[src/rtl/nwcc_pkg.sv]
// Shared types and default widths for the neutron coincidence counter cycle sequencer.
package nwcc_pkg;

  localparam int DEF_DATA_BITS = 24;
  localparam int DEF_TIME_BITS = 24;
  localparam int DEF_CYC_BITS  = 8;

  // Longest shift-register delay in the datapath plus the pipeline slack behind it.
  localparam int LONGEST_DELAY = 1024;
  localparam int DRAIN_MARGIN  = 8;

  typedef enum logic [2:0] {
    ST_IDLE,
    ST_CLEAR,
    ST_COUNT,
    ST_DRAIN,
    ST_LATCH,
    ST_WAIT_ACK
  } state_e;

endpackage

[src/rtl/nwcc_down_timer.sv]
// Loadable down-counter that stops at zero; one instance times CLEAR, COUNT and DRAIN.
module nwcc_down_timer #(
  parameter int WIDTH = 24
) (
  input  logic             i_clk,
  input  logic             i_reset,
  input  logic             i_load,
  input  logic [WIDTH-1:0] i_load_val,
  output logic             o_zero
);

  logic [WIDTH-1:0] count_q;

  always_ff @(posedge i_clk) begin
    if (i_reset) begin
      count_q <= '0;
    end else if (i_load) begin
      count_q <= i_load_val;
    end else if (count_q != '0) begin
      count_q <= count_q - WIDTH'(1);
    end
  end

  assign o_zero = (count_q == '0);

endmodule

[src/rtl/nwcc_cycle_ctrl.sv]
// Measurement-cycle sequencer: clear, gated count, drain, latch and hand results to the reader.
module nwcc_cycle_ctrl
  import nwcc_pkg::*;
#(
  parameter int DATA_BITS    = DEF_DATA_BITS,
  parameter int TIME_BITS    = DEF_TIME_BITS,
  parameter int CYC_BITS     = DEF_CYC_BITS,
  parameter int CLEAR_CYCLES = 2,
  parameter int DRAIN_CYCLES = 1040
) (
  input  logic                 i_clk_1mhz,
  input  logic                 i_reset,
  input  logic                 i_start,
  input  logic                 i_abort,
  input  logic [TIME_BITS-1:0] i_count_time,
  input  logic [CYC_BITS-1:0]  i_num_cycles,
  input  logic                 i_pulse_signal,
  output logic                 o_pulse_gated,
  output logic                 o_dp_reset,
  input  logic [DATA_BITS-1:0] i_r_plus_a_count,
  input  logic [DATA_BITS-1:0] i_a_count,
  input  logic [DATA_BITS-1:0] i_total_count,
  output logic [DATA_BITS-1:0] o_r_plus_a,
  output logic [DATA_BITS-1:0] o_a,
  output logic [DATA_BITS-1:0] o_total,
  output logic                 o_valid,
  input  logic                 i_ack,
  output logic [CYC_BITS-1:0]  o_cycle_idx,
  output logic                 o_busy,
  output logic                 o_done
);

  localparam int DRAIN_W  = $clog2(DRAIN_CYCLES + 1);
  localparam int TMR_BITS = (TIME_BITS > DRAIN_W) ? TIME_BITS : DRAIN_W;

  if (DRAIN_CYCLES < LONGEST_DELAY + DRAIN_MARGIN) begin : g_bad_drain
    $error("DRAIN_CYCLES too short for the longest delay line");
  end
  if (CLEAR_CYCLES < 1) begin : g_bad_clear
    $error("CLEAR_CYCLES must be at least 1");
  end

  state_e               state_q, state_d;
  logic [TIME_BITS-1:0] count_time_q, count_time_d;
  logic [CYC_BITS-1:0]  num_cycles_q, num_cycles_d;
  logic [CYC_BITS-1:0]  cycle_idx_q, cycle_idx_d;
  logic [DATA_BITS-1:0] r_plus_a_q, r_plus_a_d;
  logic [DATA_BITS-1:0] a_q, a_d;
  logic [DATA_BITS-1:0] total_q, total_d;
  logic                 valid_q, valid_d;
  logic                 done_q, done_d;
  logic                 dp_reset_q, dp_reset_d;
  logic                 tmr_load;
  logic [TMR_BITS-1:0]  tmr_val;
  logic                 tmr_zero;
  logic [CYC_BITS:0]    idx_next;

  nwcc_down_timer #(.WIDTH(TMR_BITS)) u_timer (
    .i_clk      (i_clk_1mhz),
    .i_reset    (i_reset),
    .i_load     (tmr_load),
    .i_load_val (tmr_val),
    .o_zero     (tmr_zero)
  );

  // One extra bit so the last-cycle test cannot wrap at the top of the index range.
  assign idx_next = {1'b0, cycle_idx_q} + (CYC_BITS + 1)'(1);

  always_comb begin
    state_d      = state_q;
    count_time_d = count_time_q;
    num_cycles_d = num_cycles_q;
    cycle_idx_d  = cycle_idx_q;
    r_plus_a_d   = r_plus_a_q;
    a_d          = a_q;
    total_d      = total_q;
    valid_d      = valid_q;
    done_d       = 1'b0;
    tmr_load     = 1'b0;
    tmr_val      = '0;
    if (i_abort) begin
      state_d = ST_IDLE;
      valid_d = 1'b0;
    end else begin
      case (state_q)
        ST_IDLE: begin
          if (i_start && (i_count_time != '0) && (i_num_cycles != '0)) begin
            count_time_d = i_count_time;
            num_cycles_d = i_num_cycles;
            cycle_idx_d  = '0;
            state_d      = ST_CLEAR;
            tmr_load     = 1'b1;
            tmr_val      = TMR_BITS'(CLEAR_CYCLES - 1);
          end
        end
        ST_CLEAR: begin
          if (tmr_zero) begin
            state_d  = ST_COUNT;
            tmr_load = 1'b1;
            tmr_val  = TMR_BITS'(count_time_q) - TMR_BITS'(1);
          end
        end
        ST_COUNT: begin
          if (tmr_zero) begin
            state_d  = ST_DRAIN;
            tmr_load = 1'b1;
            tmr_val  = TMR_BITS'(DRAIN_CYCLES - 1);
          end
        end
        ST_DRAIN: begin
          if (tmr_zero) begin
            state_d = ST_LATCH;
          end
        end
        ST_LATCH: begin
          r_plus_a_d = i_r_plus_a_count;
          a_d        = i_a_count;
          total_d    = i_total_count;
          valid_d    = 1'b1;
          state_d    = ST_WAIT_ACK;
        end
        ST_WAIT_ACK: begin
          if (i_ack && valid_q) begin
            valid_d = 1'b0;
            if (idx_next < {1'b0, num_cycles_q}) begin
              cycle_idx_d = idx_next[CYC_BITS-1:0];
              state_d     = ST_CLEAR;
              tmr_load    = 1'b1;
              tmr_val     = TMR_BITS'(CLEAR_CYCLES - 1);
            end else begin
              done_d  = 1'b1;
              state_d = ST_IDLE;
            end
          end
        end
        default: state_d = ST_IDLE;
      endcase
    end
    dp_reset_d = (state_d == ST_CLEAR);
  end

  // The datapath reset is asserted throughout our own reset so the counters start clean.
  always_ff @(posedge i_clk_1mhz) begin
    if (i_reset) begin
      state_q      <= ST_IDLE;
      count_time_q <= '0;
      num_cycles_q <= '0;
      cycle_idx_q  <= '0;
      r_plus_a_q   <= '0;
      a_q          <= '0;
      total_q      <= '0;
      valid_q      <= 1'b0;
      done_q       <= 1'b0;
      dp_reset_q   <= 1'b1;
    end else begin
      state_q      <= state_d;
      count_time_q <= count_time_d;
      num_cycles_q <= num_cycles_d;
      cycle_idx_q  <= cycle_idx_d;
      r_plus_a_q   <= r_plus_a_d;
      a_q          <= a_d;
      total_q      <= total_d;
      valid_q      <= valid_d;
      done_q       <= done_d;
      dp_reset_q   <= dp_reset_d;
    end
  end

  assign o_pulse_gated = i_pulse_signal && (state_q == ST_COUNT);
  assign o_dp_reset    = dp_reset_q;
  assign o_r_plus_a    = r_plus_a_q;
  assign o_a           = a_q;
  assign o_total       = total_q;
  assign o_valid       = valid_q;
  assign o_cycle_idx   = cycle_idx_q;
  assign o_busy        = (state_q != ST_IDLE);
  assign o_done        = done_q;

endmodule
[config.mk]
export PLATFORM = asap7
export DESIGN_NAME = nwcc_cycle_ctrl
export DESIGN_NICKNAME = d
export VERILOG_FILES = /design/src/rtl/nwcc_pkg.sv /design/src/rtl/nwcc_down_timer.sv /design/src/rtl/nwcc_cycle_ctrl.sv
export SDC_FILE = /design/constraint.sdc
export NUM_CORES = 1
export LEC_CHECK = 0
export ABC_CLOCK_PERIOD_IN_PS = 390
export BUFFER_PORTS_ARGS = -buffer_cell BUFx4_ASAP7_75t_R
export CAP_MARGIN = 30
export CORE_ASPECT_RATIO = 0.5
export CORE_MARGIN = 1
export CORE_UTILIZATION = 40
export CORNER = BC
export CTS_BUF_LIST = BUFx16f_ASAP7_75t_R
export CTS_CLUSTER_DIAMETER = 10
export DETAILED_ROUTE_END_ITERATION = 7
export GPL_ROUTABILITY_DRIVEN = 0
export PLACE_DENSITY = 0.75
export SETUP_SLACK_MARGIN = 20.0
export SYNTH_ARGS = -nofsm -noshare
export SYNTH_HDL_FRONTEND = slang
export SYNTH_HIERARCHICAL = 1
export SYNTH_MINIMUM_KEEP_SIZE = 0
export SYNTH_SLANG_ARGS = --single-unit
[constraint.sdc]
# times in ps, capacitances in fF
create_clock -name i_clk_1mhz -period 390 [get_ports i_clk_1mhz]
set_clock_uncertainty 15 [all_clocks]
set_input_delay 0 -clock i_clk_1mhz [delete_from_list [all_inputs] [get_ports i_clk_1mhz]]
set_output_delay 0 -clock i_clk_1mhz [all_outputs]
set_load 2 [all_outputs]
==> metrics.txt, run 1 <==
status=complete, no violations; Post-Layout Cell Count=1431; Gate Count Post-Synth=781; Highest Signal Layer=M7; Total GRT Usage=9.169%; Routed M4 length=185 microns; most frequent cells in the layout=379 x BUFx2, 194 x BUFx4, 142 x DFFHQNx1; input/output buffers=194; number of global-route vias before repair=8561; largest net degree at the start of global routing=71; total power=2117 uW; M3 routed WL=1541 microns; Mean Syn Cell Area=0.1326 sq um; wl on M2=897 microns; Max Slew Vio Count=0; Synth top area share=39.97%; Lkg Pwr=0.1104 uW; Die Span Y=13.38 microns; CP Class=register to register; Diodes inserted=0; Gate power share=29.9%; Switch Pwr=580.2 uW; cell accounting for the most synthesized area=DFFHQNx1; CP startpoint kind=register; Cell Area, Synth=between 100 and 150 sq um; Pre-Repair DR Iteration Count=4; post-DP HPWL=between 1500 and 2000 microns; initial core utilization=41.26%; CP arrival=376 ps; CTS Buf Count=17; required time worst endpoint=409 ps; clk buf depth=2; commonest non-fill, non-tap cell in the layout=BUFx2; Die W=24.76 microns; Max Cap Violations=0; root buf cell=BUFx16f; CORE AREA=251.1 sq um; CTS Sinks=142; placed instance area=123.1 sq um; fmax=2.801 GHz; CTS tree=done; CP endpoint kind=register; top fanout value on the critical path=10; Area Overhead vs Synth=53.05%; initial DRC count=198; Worst-Skew Late Latency=between 40 and 50 ps; worst rel slew slack=a little under half; Tcrit/Tclk final=91.54%; via/cell ratio=6.755; synth top area cells=DFFHQNx1 40%, OA211x2 13%, NAND2x1 9.3%, XNOR2x2 4.2%, INVx1 4.1%; HP Class=input pin to register; VDD IR max=0.005591 V; ANT nets after route=0; Final Setup Violations=0; clock power share=36.8%; Synth Register Bits=142; Worst-Margin Slew=around 170 ps; Residual DRC=0; IO Pins=195; Fin. Hold Viols=0; syn_nets=891; placed insts=1018; clk slew on worst S/H paths=9 ps; wire per inst=1.973 microns; FF-to-FF setup slack=33 ps; Int Power=approximately 1500 uW; min Tclk post-route=357.0 ps; Vias=between 9000 and 10000; Nets=~1400; Power per Cell Area=~13000 nW/um^2; Rows=41; cell area after layout=158.5 sq um; Total Wirelength=2823 microns; sequential share of the synthesized area=39.97%; Setup TNS Final=0 ps; Flop pwr share=33.3%; hold slack=about 1.2 ps; gr ovfl total=0; RSZ-0062 raised after global routing=false; Yosys warning count=33; first-pass GRT wire length=3947 microns; die area=~330 sq um; switching share of power=27.41%; ratio of cells with drive above 1 in the final layout=63.90%; H-tree levels=4; count of cell types in the netlist=40
## synthesized netlist by cell type
master,n
OA31x2,4
DFFHQNx1,142
AND2x2,42
AO221x1,1
AND3x2,1
AND4x1,12
AND3x1,18
OAI22x1,1
BUFx6f,2
AOI211x1,2
XNOR2x1,4
OR4x1,7
OAI21x1,3
OA21x2,27
AO21x2,1
NAND2x1,110
AND5x2,6
INVx1,97
AND4x2,8
NAND3x1,1
AND2x4,2
NOR2x1,12
AO21x1,17
OA22x2,1
OR2x2,7
AO211x2,1
AO22x1,11
AND5x1,6
AND3x4,1
AO32x2,2
AO32x1,9
BUFx3,2
OR5x1,5
XOR2x2,1
OA221x2,1
OR3x1,16
XNOR2x2,27
AOI21x1,15
BUFx2,42
OA211x2,114
## critical path, cell delays in order, from the launching register on
cell and delay (ps):
DFFHQNx1 49, OR5x2 50, BUFx3 23, OR3x1 23
NAND2x1 8, AO21x1 19, AO21x2 18, AO21x1 26
OAI21x1 12, OA21x2 23, AOI21x1 25, AND2x2 27
AO32x2 24
## metrics by stage
stage / setup WS [ps] / util, %
floorplan: 53.34 / -
finish: 32.99 / 63.15
detailed placement: 28.17 / 49.05
CTS: 29.33 / 58.19
global route: 25.64 / 63.15
global placement: 31.19 / 49.05
## final timing paths
| kind | startpoint | endpoint | cells after the start |
|---|---|---|---|
| max | o_cycle_idx[1] | u_timer/count_q[19] | 12 |
| min | i_reset | u_timer/count_q[11] | 5 |
| max reg2reg | o_cycle_idx[1] | u_timer/count_q[19] | 12 |
| min reg2reg | u_timer/count_q[22] | u_timer/count_q[22] | 2 |
## area by class of cell
type,count,area (sq um)
Clock inverter,11,0.8456
Inverter,97,4.257
Tap cell,82,2.391
Fill cell,1051,92.52
Multi-Input combinational cell,496,54.46
Sequential cell,142,41.41
Clock buffer,21,6.736
Timing Repair Buffer,582,48.45
## repair_timing
action                                  CTS  global route
setup buffers                             0             2
hold endpoints to repair                124            98
resized for setup                         0             1
hold buffers                            211           168
endpoints found under the setup margin    0             6
## power by group through the flow
stage	clock [uW]	sequential, uW	combinational, uW
floorplan	0	708	483
global placement	0	718	547
detailed placement	0	719	549
CTS	780	705	586
global route	801	707	656
finish	778	705	633
## cell families (layout without fill, tap and decap cells)
kind of cell	count (synthesis)	in the layout	share of synthesized area, %
buffers and inverters	143	711	7.502
xor gates and xnor gates	32	32	5.011
and+or+nand+nor	254	254	23.74
DFF	142	142	39.97
AOI/OAI and AO/OA	210	210	23.77
## registers in the layout, indices dropped and copies added, names as in the netlist
| register | cells |
|---|---|
| o_dp_reset | 1 |
| o_total | 24 |
| o_cycle_idx | 8 |
| u_timer/count_q | 24 |
| o_done | 1 |
| count_time_q | 24 |
| state_q | 3 |
| o_valid | 1 |
| o_a | 24 |
| o_r_plus_a | 24 |
| num_cycles_q | 8 |
## routing by layer
| metal | vias up | global-route usage (%) |
|---|---|---|
| M1 | 3826 | - |
| M2 | 5073 | 16.98 |
| M3 | 554 | 20.47 |
| M4 | 207 | 2.775 |
| M5 | 4 | 4.333 |
| M6 | 2 | 0 |
| M7 | - | 0.1567 |
No activity file was read; power rests on OpenSTA's default activity.
==> run 2: changes to the inputs <==
- CORE_MARGIN: 1 -> 1.5
==> run 2 against run 1 <==
Effect of this change:
- first-iteration DRC count grew 11%
- the flow now finishes with violations (hold timing)
- largest power group unchanged
- register-to-register slack lost 3 ps
- highest routed layer is now M5
- critical path depth stayed put
==> metrics.txt, run 2 (synthesis gave the netlist of run 1 again) <==
status=finished, violations left; failing checks=hold timing; initial core utilization=around two fifths; min Tclk post-route=360.4 ps; top fanout value on the critical path=9; CP endpoint kind=register; Post-Layout Cell Count=around 1400; CP startpoint kind=register; Worst path most repeated cell=AO21x1; largest net degree at the start of global routing=78; commonest non-fill, non-tap cell in the layout=BUFx2; initial DRC count=219; Total Wirelength=2952 microns; hold slack=-0.01935 ps; Slowest cell on crit path=OR5x1; gr ovfl total=0; Buf+Inv Stages, Crit Path=1; ANT nets after route=0; Worst-Skew Late Latency=51 ps; Tcrit/Tclk final=between 90 and 100%; wl on M2=930 microns; Lkg Pwr=0.1100 uW; Die Span Y=14.38 microns; Max Cap Violations=0; HP Class=input pin to register; clk buf depth=2; Vias=~10000; wire per inst=2.050 microns; via/cell ratio=~6.8; IO Pins=~200; CTS Buf Count=17; input/output buffers=194; ratio of cells with drive above 1 in the final layout=63.92%; post-CTS resize count=0; Power per Cell Area=13070 nW/um^2; most frequent cells in the layout=387 x BUFx2, 194 x BUFx4, 142 x DFFHQNx1; Top delay family on crit path=compound AO/OA/AOI/OAI gates; VDD IR max=0.006370 V; worst slack at placement=28.93 ps; Rows=41; Final Setup Violations=0; post-DP HPWL=1818 microns; die area=~370 sq um; H-tree levels=4; Diodes inserted=0; post-route setup slack=29.57 ps; Die W=approximately 26 microns; worst rel slew slack=33.08%; Area Overhead vs Synth=53.03%; CTS tree=done; clk slew on worst S/H paths=10 ps; CP arrival=around 380 ps; root buf cell=BUFx16f; Routed M4 length=182 microns; CORE AREA=approximately 250 sq um; first-pass GRT wire length=4178 microns; required time worst endpoint=412 ps; Fin. Hold Viols=1; FF-to-FF setup slack=~30 ps; Total GRT Usage=8.592%; Max Slew Vio Count=0; number of global-route vias before repair=8545; CP Class=register to register; Nets=1455; RSZ-0062 raised after global routing=false; CTS Sinks=142; placed insts=1018; slowest cell delay on critical path=50 ps; CP Cell Sequence=OR5x1 -> BUFx3 -> OR3x1 -> NAND2x1 -> AO21x1 -> AO21x2 -> AO21x1 -> OAI21x1 -> OA21x2 -> AOI21x1 -> AND2x2 -> AO32x2; Worst-Margin Slew=approximately 210 ps; Setup TNS Final=0 ps; Pre-Repair DR Iteration Count=4; Residual DRC=0; M3 routed WL=1615 microns; fmax=around 2.8 GHz
[run 2: stage by stage]
step	util (%)	cell area (sq um)	total power (uW)
after floorplan	-	103.6	1191
after global placement	48.91	123.1	1265
after detailed placement	48.91	123.1	1273
after CTS	57.85	145.6	2020
after global routing	62.99	158.5	2118
final	62.99	158.5	2072
[run 2: layer usage]
metal  share of wire [%]  global-route usage, %  up-vias
M1                     -                      -     3846
M6                     0                      0        0
M4                   6.2                  2.326      208
M2                    32                  15.59     5159
M5                   7.6                  4.566        0
M3                    55                  19.29      557
M7                     0                      0        -
[run 2: where the power goes]
group	internal, uW	switching (uW)	leakage (uW)	total, uW
sequential	637	68.0	0.0233	705
combinational	401	240	0.0799	641
clock	458	268	0.00675	726
total	1500	577	0.110	2070
[run 2: worst min-delay path: stages]
cell     delay (ps)
BUFx2            11
BUFx4            17
BUFx2            13
OA211x2          21
BUFx2            13
[run 2: cell type report]
class,count,area [sq um]
Fill cell,1037,93.14
Multi-Input combinational cell,496,54.44
Timing Repair Buffer,591,49.06
Sequential cell,142,41.41
Clock buffer,19,6.094
Inverter,97,4.257
Tap cell,82,2.391
Clock inverter,13,0.8748
[run 2: what timing repair did]
item / CTS / global route
setup buffers: 0 / 3
hold endpoints to repair: 123 / 95
hold buffers: 213 / 174
endpoints found under the setup margin: 0 / 6
[run 2: final timing paths]
| kind | from | depth (start not counted) | endpoint |
|---|---|---|---|
| hold reg to reg | u_timer/count_q[22] | 2 | u_timer/count_q[22] |
| hold / removal | i_total_count[22] | 5 | o_total[22] |
| setup / recovery | o_cycle_idx[1] | 12 | u_timer/count_q[19] |
| setup reg to reg | o_cycle_idx[1] | 12 | u_timer/count_q[19] |
